<file path="src/rtl/vga_frame_reader.sv">
// vga_frame_reader: 640x480@60 VGA timing with 2x upscaled reads from a 320x240 RGB444 frame buffer.
// Build option VGA_READER_GRAY_EN: the output stage drives 4-bit luma on all three channels.
module vga_frame_reader #(
   parameter int H_ACTIVE = 640,
   parameter int H_FP     = 16,
   parameter int H_SYNC   = 96,
   parameter int H_BP     = 48,
   parameter int V_ACTIVE = 480,
   parameter int V_FP     = 10,
   parameter int V_SYNC   = 2,
   parameter int V_BP     = 33,
   parameter int FB_W     = 320,
   parameter int RD_LAT   = 1
) (
   input  logic        pclk,
   input  logic        reset,
   output logic        oe,
   output logic [16:0] rAddr,
   input  logic [11:0] rData,
   output logic        h_sync,
   output logic        v_sync,
   output logic        de,
   output logic [9:0]  x_pixel,
   output logic [9:0]  y_pixel,
   output logic [3:0]  red,
   output logic [3:0]  green,
   output logic [3:0]  blue,
   output logic        frame_start
);

   localparam int H_TOTAL = H_ACTIVE + H_FP + H_SYNC + H_BP;
   localparam int V_TOTAL = V_ACTIVE + V_FP + V_SYNC + V_BP;

   localparam logic [9:0]  H_LAST = 10'(H_TOTAL - 1);
   localparam logic [9:0]  V_LAST = 10'(V_TOTAL - 1);
   localparam logic [9:0]  H_VIS  = 10'(H_ACTIVE);
   localparam logic [9:0]  V_VIS  = 10'(V_ACTIVE);
   localparam logic [9:0]  HS_BEG = 10'(H_ACTIVE + H_FP);
   localparam logic [9:0]  HS_END = 10'(H_ACTIVE + H_FP + H_SYNC);
   localparam logic [9:0]  VS_BEG = 10'(V_ACTIVE + V_FP);
   localparam logic [9:0]  VS_END = 10'(V_ACTIVE + V_FP + V_SYNC);
   localparam logic [16:0] FB_W17 = 17'(FB_W);

   typedef struct packed {
      logic       de;
      logic       hs;
      logic       vs;
      logic       fs;
      logic [9:0] x;
      logic [9:0] y;
   } ctl_t;

   localparam ctl_t CTL_IDLE = '{de: 1'b0, hs: 1'b1, vs: 1'b1, fs: 1'b0, x: 10'd0, y: 10'd0};

   logic [9:0] h_cnt;
   logic [9:0] v_cnt;
   logic       active0;
   ctl_t       ctl0;
   ctl_t       ctl_out;
   ctl_t       ctl_pipe [RD_LAT+1];
   logic [3:0] pix_r;
   logic [3:0] pix_g;
   logic [3:0] pix_b;

   always_ff @(posedge pclk or negedge reset) begin
      if (!reset) begin
         h_cnt <= '0;
         v_cnt <= '0;
      end else if (h_cnt == H_LAST) begin
         h_cnt <= '0;
         v_cnt <= (v_cnt == V_LAST) ? '0 : v_cnt + 10'd1;
      end else begin
         h_cnt <= h_cnt + 10'd1;
      end
   end

   always_comb begin
      active0 = (h_cnt < H_VIS) && (v_cnt < V_VIS);
      ctl0    = CTL_IDLE;
      ctl0.de = active0;
      ctl0.hs = !((h_cnt >= HS_BEG) && (h_cnt < HS_END));
      ctl0.vs = !((v_cnt >= VS_BEG) && (v_cnt < VS_END));
      ctl0.fs = (h_cnt == '0) && (v_cnt == '0);
      ctl0.x  = h_cnt;
      ctl0.y  = v_cnt;
   end

   // Control is delayed 1+RD_LAT stages so it meets the read data at the output register.
   always_ff @(posedge pclk or negedge reset) begin
      if (!reset) begin
         oe    <= 1'b0;
         rAddr <= '0;
         for (int i = 0; i <= RD_LAT; i++) ctl_pipe[i] <= CTL_IDLE;
      end else begin
         oe <= active0;
         if (active0) rAddr <= 17'(v_cnt[9:1]) * FB_W17 + 17'(h_cnt[9:1]);
         ctl_pipe[0] <= ctl0;
         for (int i = 1; i <= RD_LAT; i++) ctl_pipe[i] <= ctl_pipe[i-1];
      end
   end

   assign ctl_out = ctl_pipe[RD_LAT];

`ifdef VGA_READER_GRAY_EN
   logic [6:0] luma_sum;
   always_comb begin
      luma_sum = {2'b00, rData[11:8], 1'b0} + (7'(rData[7:4]) * 7'd5) + {3'b000, rData[3:0]};
      pix_r    = 4'(luma_sum >> 3);
      pix_g    = pix_r;
      pix_b    = pix_r;
   end
`else
   assign pix_r = rData[11:8];
   assign pix_g = rData[7:4];
   assign pix_b = rData[3:0];
`endif

   always_ff @(posedge pclk or negedge reset) begin
      if (!reset) begin
         de          <= 1'b0;
         h_sync      <= 1'b1;
         v_sync      <= 1'b1;
         frame_start <= 1'b0;
         x_pixel     <= '0;
         y_pixel     <= '0;
         red         <= '0;
         green       <= '0;
         blue        <= '0;
      end else begin
         de          <= ctl_out.de;
         h_sync      <= ctl_out.hs;
         v_sync      <= ctl_out.vs;
         frame_start <= ctl_out.fs;
         if (ctl_out.de) begin
            x_pixel <= ctl_out.x;
            y_pixel <= ctl_out.y;
            red     <= pix_r;
            green   <= pix_g;
            blue    <= pix_b;
         end else begin
            red     <= '0;
            green   <= '0;
            blue    <= '0;
         end
      end
   end

endmodule

</file>
<file path="config.mk">
export PLATFORM = asap7
export DESIGN_NAME = vga_frame_reader
export DESIGN_NICKNAME = d
export VERILOG_FILES = /design/src/rtl/vga_frame_reader.sv
export SDC_FILE = /design/constraint.sdc
export NUM_CORES = 1
export LEC_CHECK = 0
export BUFFER_PORTS_ARGS = -buffer_cell BUFx2_ASAP7_75t_R
export CAP_MARGIN = 25
export CORE_MARGIN = 1
export CORE_UTILIZATION = 60
export CORNER = BC
export DETAILED_ROUTE_END_ITERATION = 8
export PLACE_DENSITY = 0.83
export SYNTH_ARGS = -nofsm -noshare
export SYNTH_HDL_FRONTEND = slang
export SYNTH_SLANG_ARGS = --single-unit
</file>
<file path="constraint.sdc">
# times in ps, capacitances in fF
create_clock -name pclk -period 430 [get_ports pclk]
set_input_delay 86 -clock pclk [delete_from_list [all_inputs] [get_ports pclk]]
set_output_delay 86 -clock pclk [all_outputs]
set_load 10 [all_outputs]
</file>
Yosys cells after proc, flatten, opt, wreduce, memory -nomap -nowiden --
Cells that the tools add are included.
Operators by class: equal/unequal tests 2, order comparisons 6, $mul 1, $add $sub $neg 3, shifts and indexed selects 0, divide/modulo/power cells 0, mux-type cells 5, bitwise operators 0, reductions and logical operators 8
Operators by type and width (count):
- adder 10 x 1 -> 10 bit (second input constant) | 2
- == test 10 bit (second input constant) | 2
- zero test 10 bit | 2
- < comparator 10 bit (second input constant) | 2
- < comparator 10 x 9 -> 1 bit (second input constant) | 2
- 2-to-1 mux 10 bit | 2
- adder 17 x 9 -> 17 bit | 1
- 2-to-1 mux 4 bit | 3
- multiplier 9 x 3 -> 11 bit (second input constant) | 1
- >= comparator 10 bit (second input constant) | 1
- >= comparator 10 x 9 -> 1 bit (second input constant) | 1
- logical AND 1 bit | 4
- zero test 1 bit | 2
Storage, ports and cells: logic and storage cells 49, input port bits 14, memory bits (read-only) 0, memories 0, latch bits 0, RAM bits 0, register bits 121

Depth between registers and ports, before layout --
Gate-level depths: netlist (run 1).
depth in word-level cells 3, mapped depth 11, gate-level depth less buffers 9

Worst setup path after synthesis (run 1) --
No wires, ideal clock.
kind reg2reg, from register v_cnt[5], to register rAddr[15], slack 140.7 ps, path buffers 2, stages on the path, launching flop included 12, library setup time 14.7 ps, arrival 274.5 ps, period minus slack after synthesis 289.3 ps, path through DFFASRHQNx1 BUFx2 BUFx3 OR2x2 FAx1 INVx1 OR3x1 OAI21x1 XOR2x2 NOR3x1 NAND3x1 AO31x2
On the way: longest elaborated chain between the ends 2
RTL lines:
- start, declared | RTL line 56 | logic [9:0] v_cnt;
- start signal, assigned | RTL line 71 | v_cnt <= (v_cnt == V_LAST) ? '0 : v_cnt + 10'd1;
- multiplier 9 x 3 -> 11 bit or < comparator 10 x 9 -> 1 bit (tied branches) | RTL line 96, 78
- adder 17 x 9 -> 17 bit or logical AND 1 bit (tied branches) | RTL line 96, 78
- end signal, assigned | RTL line 96 | if (active0) rAddr <= 17'(v_cnt[9:1]) * FB_W17 + 17'(h_cnt[9:1]);
- end, declared | RTL line 18 | output logic [16:0] rAddr,
Parallel ways exist; a longest one is shown, timed or not. A chain may end at the register's enable or synchronous reset.

Worst setup path after layout (run 1) --
from register v_cnt[5], to register rAddr[7]
On the way: longest elaborated chain between the ends 2
RTL lines:
- < comparator 10 x 9 -> 1 bit | RTL line 78 | active0 = (h_cnt < H_VIS) && (v_cnt < V_VIS);
- logical AND 1 bit | RTL line 78
No other way between the ends.

==> results of run 1 <==
## worst max-delay path: cells and delay by family, from the launching register on
kind,cells,cell delay (ps)
compound gates,1,19
simple gates,3,123
buf+inv,1,73
flops,1,83
## flip-flops by register name, summed over array words and instances (netlist names), 4 cells and up
| name | cells |
|---|---|
| ctl_out | 24 |
| ctl_pipe | 24 |
| rAddr | 17 |
| h_cnt | 10 |
| v_cnt | 10 |
| x_pixel | 10 |
| y_pixel | 10 |
| blue | 4 |
| green | 4 |
| red | 4 |
## logic make-up (layout without fill, tap and decap cells)
family / after synthesis / after routing / synth area share
AO/OA/AOI/OAI: 66 / 66 / 0.0943
XOR/XNOR: 29 / 29 / 0.0616
adder cells (fa/ha/maj): 6 / 6 / 0.0142
buffers and inverters: 126 / 210 / 0.0822
flip-flops: 121 / 121 / 0.604
other: 1 / 121 / 0.000576
AND/OR/NAND/NOR: 115 / 115 / 0.143
## final cells by class
cell class                      count  share of cell area
Sequential cell                   121               0.493
Clock inverter                      8             0.00722
Tie cell                          121              0.0569
Timing Repair Buffer               72              0.0599
Multi-Input combinational cell    216               0.256
Clock buffer                       24              0.0508
Inverter                          106              0.0500
Tap cell                           82              0.0257
## per-layer routing
metal,GRT usage,share of wire
M2,0.177,0.33
M3,0.179,0.54
M4,0.0245,0.093
M5,0.0266,0.031
M6,0,0
M7,0,0
## cells in the mapped netlist (6+ instances only)
library cell,number
DFFASRHQNx1,121
OR3x1,9
AND2x2,24
BUFx2,15
AND3x1,12
XNOR2x2,20
NAND2x1,32
XOR2x2,7
OR4x1,7
AO21x1,15
OAI21x1,6
OA21x2,33
NOR2x1,6
INVx1,105
## layout by cell type, fill, tap and decap left out, types with 2 or more instances in the layout
cell type,n
INVx4,4
BUFx8,2
XNOR2x2,20
TIEHIx1,121
OR3x4,3
OR4x1,7
AO32x1,2
AND3x1,12
OR2x4,2
BUFx12,4
XOR2x2,7
OR5x1,3
AND2x2,24
AOI22x1,2
BUFx3,5
BUFx2,67
OR3x1,9
OA21x2,33
OAI21x1,6
NOR2x1,6
AOI21x1,3
BUFx10,16
INVx1,105
AO31x2,2
AO21x1,15
XNOR2x1,2
DFFASRHQNx1,121
OR2x2,4
OR3x2,3
NAND2x1,32
AND4x1,4
INVx3,3
FAx1,4
MAJx2,2
## final timing paths
path	endpoint	slack (ps)	depth (start not counted)
setup / recovery	rAddr[7]	105	5
hold / removal	red[0]	27	1
setup reg to reg	rAddr[7]	105	5
hold reg to reg	ctl_out[13]	28	1
max in group asynchronous	green[2]	295	3
min in group pclk	ctl_out[13]	28	1
## report_power, final
group	switching [mW]	internal, mW
Clock	0.177	0.315
Sequential	0.000623	0.271
Combinational	0.0286	0.00794
Total	0.206	0.594
==> summary.txt, run 1 <==
Outcome
  • Status: completed

Clock tree
  • Deepest clock path buffer count: 2
  • H-tree Lvls: 4
  • Clock Latency Late Sink: between 60 and 70 ps
  • Clock sinks: 121
  • Setup bufs post-CTS: 0
  • Clock Root Buffer: BUFx4
  • CTS Hold Buffers Added: 0
  • CTS Buf Count: 17
  • # resized after CTS: 0
  • Clock Pin Slew Worst Setup and Hold Paths: 12 ps
  • TritonCTS clock tree: done

Hold path
  • Hold Crit Class: primary input to asynchronous set/reset pin

Die
  • Die Ht: around 13 um
  • CORE AREA: about 120 um2
  • Die width: around 13 um
  • Initial core utilization: 0.614
  • Die area: 176 um2
  • # rows: approximately 40
  • Io pins: 68

Routing
  • Antenna Nets Post-Route: 0
  • Total Wirelength: 1.14 mm
  • Vias: 4417
  • Detail Route M3 WL: just over 600 um
  • Remaining DRCs: 0
  • 1st-iter DRT viols: 77
  • Drt pass-1 iters: 4
  • Routed wl M4: 106 um
  • DR vias/cell: 5.89
  • DRT M2 WL: 381 um
  • Wire per inst: 1.52 um

Timing
  • Relative slew margins: 0.382
  • Hold slack final: ~27 ps
  • Worst Max-Slew Pin Slew: 198 ps
  • Period utilization: 0.755
  • Fin. Hold Viols: 0
  • RSZ-0062 raised after global routing: no
  • Final min period: 325 ps
  • Clock skew: 4.78 ps
  • F_max: 3.08 GHz
  • PnR worst setup slack: 105 ps
  • Final slew viol count: 0
  • Final setup viols: 0
  • Setup TNS: 0 ps

Placed design
  • Pre-CTS WS: 115 ps
  • PortBufs: 67
  • GP Congestion: ~0.55
  • DP Area: 87.2 um2
  • Final HPWL from detailed placement: 864 um
  • Placed Instances: 717

Global routing
  • Largest net degree at the start of global routing: 67
  • First-pass GRT wire length: 1.92 mm
  • Total global routing overflow: 0
  • Vias in the first global route: 4258
  • Tot GR Track Use: 0.0827

Logic synthesis
  • Avg Synthesized Cell Area: between 0.15 and 0.2 um2
  • Synth top area share: 0.604
  • Synth Register Bits: 121
  • Prevailing post-synth register cell: DFFASRHQNx1
  • Yosys top cell by area: DFFASRHQNx1
  • Asr flop ratio synth: 1.00
  • Ranking of synthesized cells by area: DFFASRHQNx1 60%, INVx1 6.0%, OA21x2 4.4%, XNOR2x2 4.2%, NAND2x1 3.7%
  • Yosys Warn Count: 1
  • Yosys cell types: 40
  • Sequential share of the synthesized area: 0.604
  • Post-Synthesis Cells: between 400 and 500
  • Mapped cell area: roughly 76 um2

Worst setup path
  • Most frequent CP cell: NAND2x1
  • CP Capture Type: flip-flop
  • Max incr delay on CP: 83 ps
  • Worst Setup Start Kind: flip-flop
  • Worst-path fanout max: 23
  • CP Data Arrival Time: ~370 ps
  • CP Cell Sequence: OR4x1 -> NAND2x1 -> INVx1 -> NAND2x1 -> OA21x2
  • R2R Path Start: v_cnt[5]
  • Type of the worst setup path: flip-flop to flip-flop
  • Worst Path Required: 475 ps
  • Worst path slowest cell: DFFASRHQNx1
  • Critical path origin: v_cnt[5]

Power and ir drop
  • Pwr Density: 8610 nW/um2
  • Tot Pwr: 801 uW
  • Worst VDD drop: just under 8 mV
  • Static Leak: 47.0 nW

Finish
  • Sequential standard cell area: 45.9 um2
  • Multi-input logic area: 23.8 um2
  • Fillcell total: ~520
  • Fin cells: between 700 and 800
  • Area grow syn2layout: 22.4%
  • Final instance area: 92.9 um2
  • Share of cells above drive strength 1: 0.314
  • Final Net Count: 673
  • # diodes: 0
  • Utilization after layout: 0.751

Flow run
  • Max-Cap Viols: 0
Power figures use the tool's default switching activity.
==> run 2, diff against run 1 <==
Settings changed: CORE_UTILIZATION 60 to 53, PLACE_DENSITY 0.83 to 0.78.
Clock period 430 ps to 260 ps, I/O delays scaled along.
==> run 2 against run 1 <==
  * Hold slack worse by 26 ps
  * Cell area up 4.3%
  * Wire length up 10%
  * Setup slack worse by 100 ps
  * Cell count up 6.0%
  * Clock skew down 0.47 ps
  * Core utilization down 6.7 points
  * Register-to-register slack worse by 100 ps
==> summary.txt, run 2 (same netlist as run 1, synthesis figures left out) <==
Finish
  • # diodes: 0
  • Multi-input logic area: around 24 um2
  • Final Net Count: 714
  • Area grow syn2layout: 27.7%
  • Sequential standard cell area: 45.9 um2
  • Fillcell total: 661
  • Most frequent cells in the layout: 121 x DFFASRHQNx1, 121 x TIEHIx1, 105 x INVx1
  • Share of cells above drive strength 1: 0.354
  • Utilization after layout: 0.684

Routing
  • Remaining DRCs: 0
  • DR vias/cell: 5.80
  • Antenna Nets Post-Route: 0
  • Drt pass-1 iters: 3
  • 1st-iter DRT viols: 104
  • Wire per inst: between 1.5 and 2 um
  • Vias: 4611
  • Total Wirelength: 1.26 mm

Die
  • Die width: 14.0 um
  • Die Ht: 14.0 um
  • Die area: just under 200 um2
  • # rows: 44
  • CORE AREA: ~140 um2
  • Io pins: 68
  • Initial core utilization: 0.536

Timing
  • Period utilization: 0.994
  • RSZ-0062 raised after global routing: yes
  • PnR worst setup slack: 1.54 ps
  • Final setup viols: 0
  • Relative slew margins: 0.611
  • Worst Max-Slew Pin Slew: 125 ps
  • F_max: between 3 and 4 GHz
  • Fin. Hold Viols: 0
  • Final min period: 258 ps
  • Final slew viol count: 0
  • Clock skew: 4.31 ps

Global routing
  • First-pass GRT wire length: 2.05 mm
  • Vias in the first global route: 4352
  • Largest net degree at the start of global routing: 54
  • Total global routing overflow: 0
  • Tot GR Track Use: 0.0820

Placed design
  • Final HPWL from detailed placement: 924 um
  • GP Congestion: 0.570
  • Pre-CTS WS: 1.99 ps
  • PortBufs: 67

Clock tree
  • Deepest clock path buffer count: 2
  • H-tree Lvls: 4
  • Clock Root Buffer: BUFx4
  • Clock Latency Late Sink: between 60 and 70 ps
  • Clock sinks: 121
  • CTS Buf Count: 17
  • TritonCTS clock tree: done
  • Clock Pin Slew Worst Setup and Hold Paths: between 10 and 15 ps

Flow run
  • Max-Cap Viols: 0

Worst setup path
  • CP Data Arrival Time: 303 ps
  • R2R Setup Slk: 2 ps
  • Max incr delay on CP: 43 ps
  • Reg2Reg Depth: 10
  • R2R Path Start: v_cnt[3]
  • Worst-path fanout max: 4
  • Worst Path Required: approximately 300 ps
  • Critical path origin: v_cnt[3]
  • Worst Setup Start Kind: flip-flop
  • Worst path slowest cell: DFFASRHQNx1
  • Type of the worst setup path: flip-flop to flip-flop
  • Reg2reg end: rAddr[15]
  • CP Cell Sequence: BUFx3 -> OR2x2 -> INVx1 -> FAx1 -> OR3x1 -> OAI21x1 -> XOR2x2 -> NOR3x2 -> NAND3x1 -> AO31x2
  • CP Capture Type: flip-flop
  • Crit path capture: rAddr[15]

Hold path
  • Hold Crit Class: primary input to flip-flop

Outcome
  • Status: completed

Power and ir drop
  • Static Leak: 53.3 nW
  • Pwr Density: 13900 nW/um2
  • Worst VDD drop: 4.80 mV
[run 2: cell types whose count changed in the layout (fill, tap and decap cells not counted)]
cell and change:
BUFx16f -1, INVx4 -3, BUFx8 +3, NOR3x2 +1, BUFx3 +36, BUFx6f +5, NOR3x1 -1, INVx5 -1
[run 2: through the flow]
stage	TNS, ps	power, mW	hold WS [ps]	std cells	instance area, um2
finish	0	1.34	1.62	795	97.0
global route	-8.54	1.38	0.0463	795	97.0
detailed placement	0	0.519	31.1	753	90.3
global placement	0	0.518	31.0	753	90.3
floorplan	-49.7	0.493	26.2	584	81.3
CTS	0	1.35	1.90	785	95.9
[run 2: report_power, final]
part           leakage [nW]  switching, mW  total, mW  internal [mW]
clock                  5.09          0.275      0.834          0.558
sequential             13.1        0.00103      0.450          0.449
combinational          35.1         0.0476     0.0607         0.0130
total                  53.3          0.324       1.34           1.02
[run 2: layer usage]
metal	wire length, um	part of all wire	track usage
M7	0	0	0
M6	0	0	0
M5	33	0.026	0.0282
M4	135	0.11	0.0266
M3	670	0.53	0.172
M2	417	0.33	0.174
[run 2: worst min-delay path by stage]
| stage | from | end | cells past startpoint |
|---|---|---|---|
| floorplan | reset | ctl_out[21] | 0 |
| global placement | ctl_pipe[46] | ctl_out[22] | 1 |
| detailed placement | ctl_pipe[31] | ctl_out[7] | 1 |
| CTS | rData[7] | green[3] | 2 |
| global route | rData[7] | green[3] | 2 |
| finish | rData[7] | green[3] | 2 |
[run 2: final cells by class]
type,count,share of cell area
clock buffer,26,0.0534
clock inverter,4,0.00316
inverter,106,0.0480
multi-input combinational,216,0.247
sequential,121,0.473
tap,88,0.0265
tie,121,0.0546
timing repair buffer,113,0.0949
[run 2: worst max-delay path: cells and delay by family, from the launching register on]
kind	cells	cell delay, ps
compound gates	2	34
xor+xnor	1	33
fa+ha+maj	1	21
buf+inv	2	28
flops	1	43
simple gates	4	81
[run 2: repair_timing]
action | 4_1_cts | 5_1_grt
setup buffers | 1 | 10
pin swaps | 1 | 2
hold endpoints to repair | 8 | 0
resized for setup | 0 | 1
endpoints found under the setup margin | 1 | 3
hold buffers | 1 | 0
==> run 3, diff against run 2 <==
Settings changed: GPL_TIMING_DRIVEN from default to 0.
==> run 3 against run 2 <==
  * The run now ends with setup timing unresolved
  * Die area did not move
  * Global-route usage rose by 0.14 points
  * Total power shrank 1.4%
  * Sequential share of layout area shrank 0.51 points
  * Cell area increased by 1.1%
  * Critical path type unchanged
  * Largest power group unchanged
  * Highest routed layer unchanged
==> summary.txt, run 3 (same netlist as run 1, synthesis figures left out) <==
Worst setup path
  • Worst-path fanout max: 4
  • CP Data Arrival Time: around 330 ps
  • Reg2Reg Depth: 11
  • Worst Setup Start Kind: flip-flop
  • Type of the worst setup path: flip-flop to flip-flop
  • CP Capture Type: flip-flop
  • Worst Path Required: 307 ps

Routing
  • 1st-iter DRT viols: 165
  • Routed wl M4: 130 um
  • Vias: 4732
  • DRT M2 WL: about 430 um
  • Detail Route M3 WL: roughly 690 um
  • Wire per inst: 1.60 um
  • Antenna Nets Post-Route: 0
  • DR vias/cell: 5.87
  • Total Wirelength: 1.29 mm
  • Remaining DRCs: 0
  • Drt pass-1 iters: 3

Die
  • CORE AREA: 142 um2
  • Die width: ~14 um
  • Die area: between 150 and 200 um2
  • # rows: between 40 and 50
  • Die Ht: 14.0 um
  • Io pins: 68
  • Initial core utilization: 0.536

Finish
  • Share of cells above drive strength 1: 0.372
  • Final instance area: 98.0 um2
  • Most frequent cells in the layout: 121 x DFFASRHQNx1, 121 x TIEHIx1, 102 x INVx1
  • # diodes: 0
  • Fin cells: 806
  • Final Net Count: slightly above 700
  • Utilization after layout: 0.691
  • Fillcell total: 639
  • Area grow syn2layout: 29.1%

Global routing
  • First-pass GRT wire length: 2.07 mm
  • Tot GR Track Use: 0.0833
  • Largest net degree at the start of global routing: 52
  • Vias in the first global route: 4519
  • Total global routing overflow: 0

Clock tree
  • TritonCTS clock tree: done
  • CTS Buf Count: 17
  • Clock Root Buffer: BUFx4
  • H-tree Lvls: 4
  • Clock Pin Slew Worst Setup and Hold Paths: 11 ps
  • Clock Latency Late Sink: 61 ps
  • Clock sinks: 121
  • Deepest clock path buffer count: 2

Placed design
  • DP Area: a little under 90 um2
  • Placed Instances: 741
  • Final HPWL from detailed placement: 881 um
  • GP Congestion: 0.560
  • PortBufs: 67

Outcome
  • Failing checks: setup timing
  • Status: complete, but fails checks

Power and ir drop
  • Worst VDD drop: 5.14 mV
  • Pwr Density: 13500 nW/um2
  • Tot Pwr: around 1.3 mW
  • Static Leak: ~55 nW

Timing
  • F_max: 3.55 GHz
  • PnR worst setup slack: -21.9 ps
  • Period utilization: 1.08
  • Fin. Hold Viols: 0
  • RSZ-0062 raised after global routing: yes
  • Final setup viols: 4
  • Clock skew: between 3 and 4 ps
  • Relative slew margins: 0.714
  • Final min period: 282 ps
  • Worst Max-Slew Pin Slew: 91.7 ps
  • Final slew viol count: 0

Flow run
  • Max-Cap Viols: 0

Hold path
  • Hold Crit Class: primary input to flip-flop
  • WHS Path Cells: 2
[run 3: cell count changes in the layout (fill, tap and decap cells not counted), moves of 3 or more]
cell / delta
INVx1: -3
BUFx3: -9
INVx2: +3
BUFx2: +18
[run 3: layout make-up]
cell class	count	area (um2)	area share
repair buffers	102	8.31	0.0848
clock inverters	8	0.685	0.00699
multi-input cells	216	24.0	0.245
inverters	106	4.69	0.0479
tie cells	121	5.29	0.0540
well taps	88	2.57	0.0262
clock buffers	24	4.67	0.0476
plain buffers	20	1.95	0.0199
flip-flops and latches	121	45.9	0.468
[run 3: routing by layer]
metal | vias to the layer above | track usage | part of all wire
M5 | 0 | 0.0341 | 0.035
M1 | 1772 | - | -
M2 | 2630 | 0.166 | 0.33
M6 | 0 | 0 | 0
M4 | 54 | 0.0286 | 0.10
M3 | 276 | 0.179 | 0.53
M7 | - | 0 | 0
[run 3: through the flow]
step	hold WS (ps)	TNS [ps]	setup slack [ps]
finish	2.93	-61.7	-21.9
global route	0.213	-93.4	-29.7
CTS	0.897	-44.2	-16.7
detailed placement	31.1	-296	-34.5
global placement	30.9	-264	-31.0
floorplan	26.2	-49.7	-19.2
[run 3: worst max-delay path, stage by stage (launching register included)]
cell and delay (ps):
DFFASRHQNx1 42, BUFx6f 16, BUFx12f 12, OR2x2 16, FAx1 41, INVx1 15
OR3x1 17, OAI21x1 14, AO32x1 27, AO222x2 33, NAND3x1 17, AO31x2 17
[run 3: path summary, 6_finish.rpt]
kind	from	slack, ps	end
setup / recovery	v_cnt[5]	-22	rAddr[15]
setup reg to reg	v_cnt[5]	-22	rAddr[15]
hold reg to reg	ctl_pipe[26]	27	ctl_out[2]
min in group asynchronous	reset	8	x_pixel[7]
max in group asynchronous	reset	154	h_sync
hold / removal	rData[9]	3	red[1]
[run 3: timing repair]
action | in CTS | in global routing
setup buffers | 13 | 12
setup endpoints to repair | 21 | 9
hold buffers | 1 | 7
gates resized for setup | 11 | 2
endpoints found under the hold margin | 1 | 7
pin swaps | 10 | 9
[run 3: power by group]
part           switching, mW  internal [mW]
Sequential           0.00104          0.448
Clock                  0.298          0.514
Combinational         0.0482         0.0162
Total                  0.347          0.978
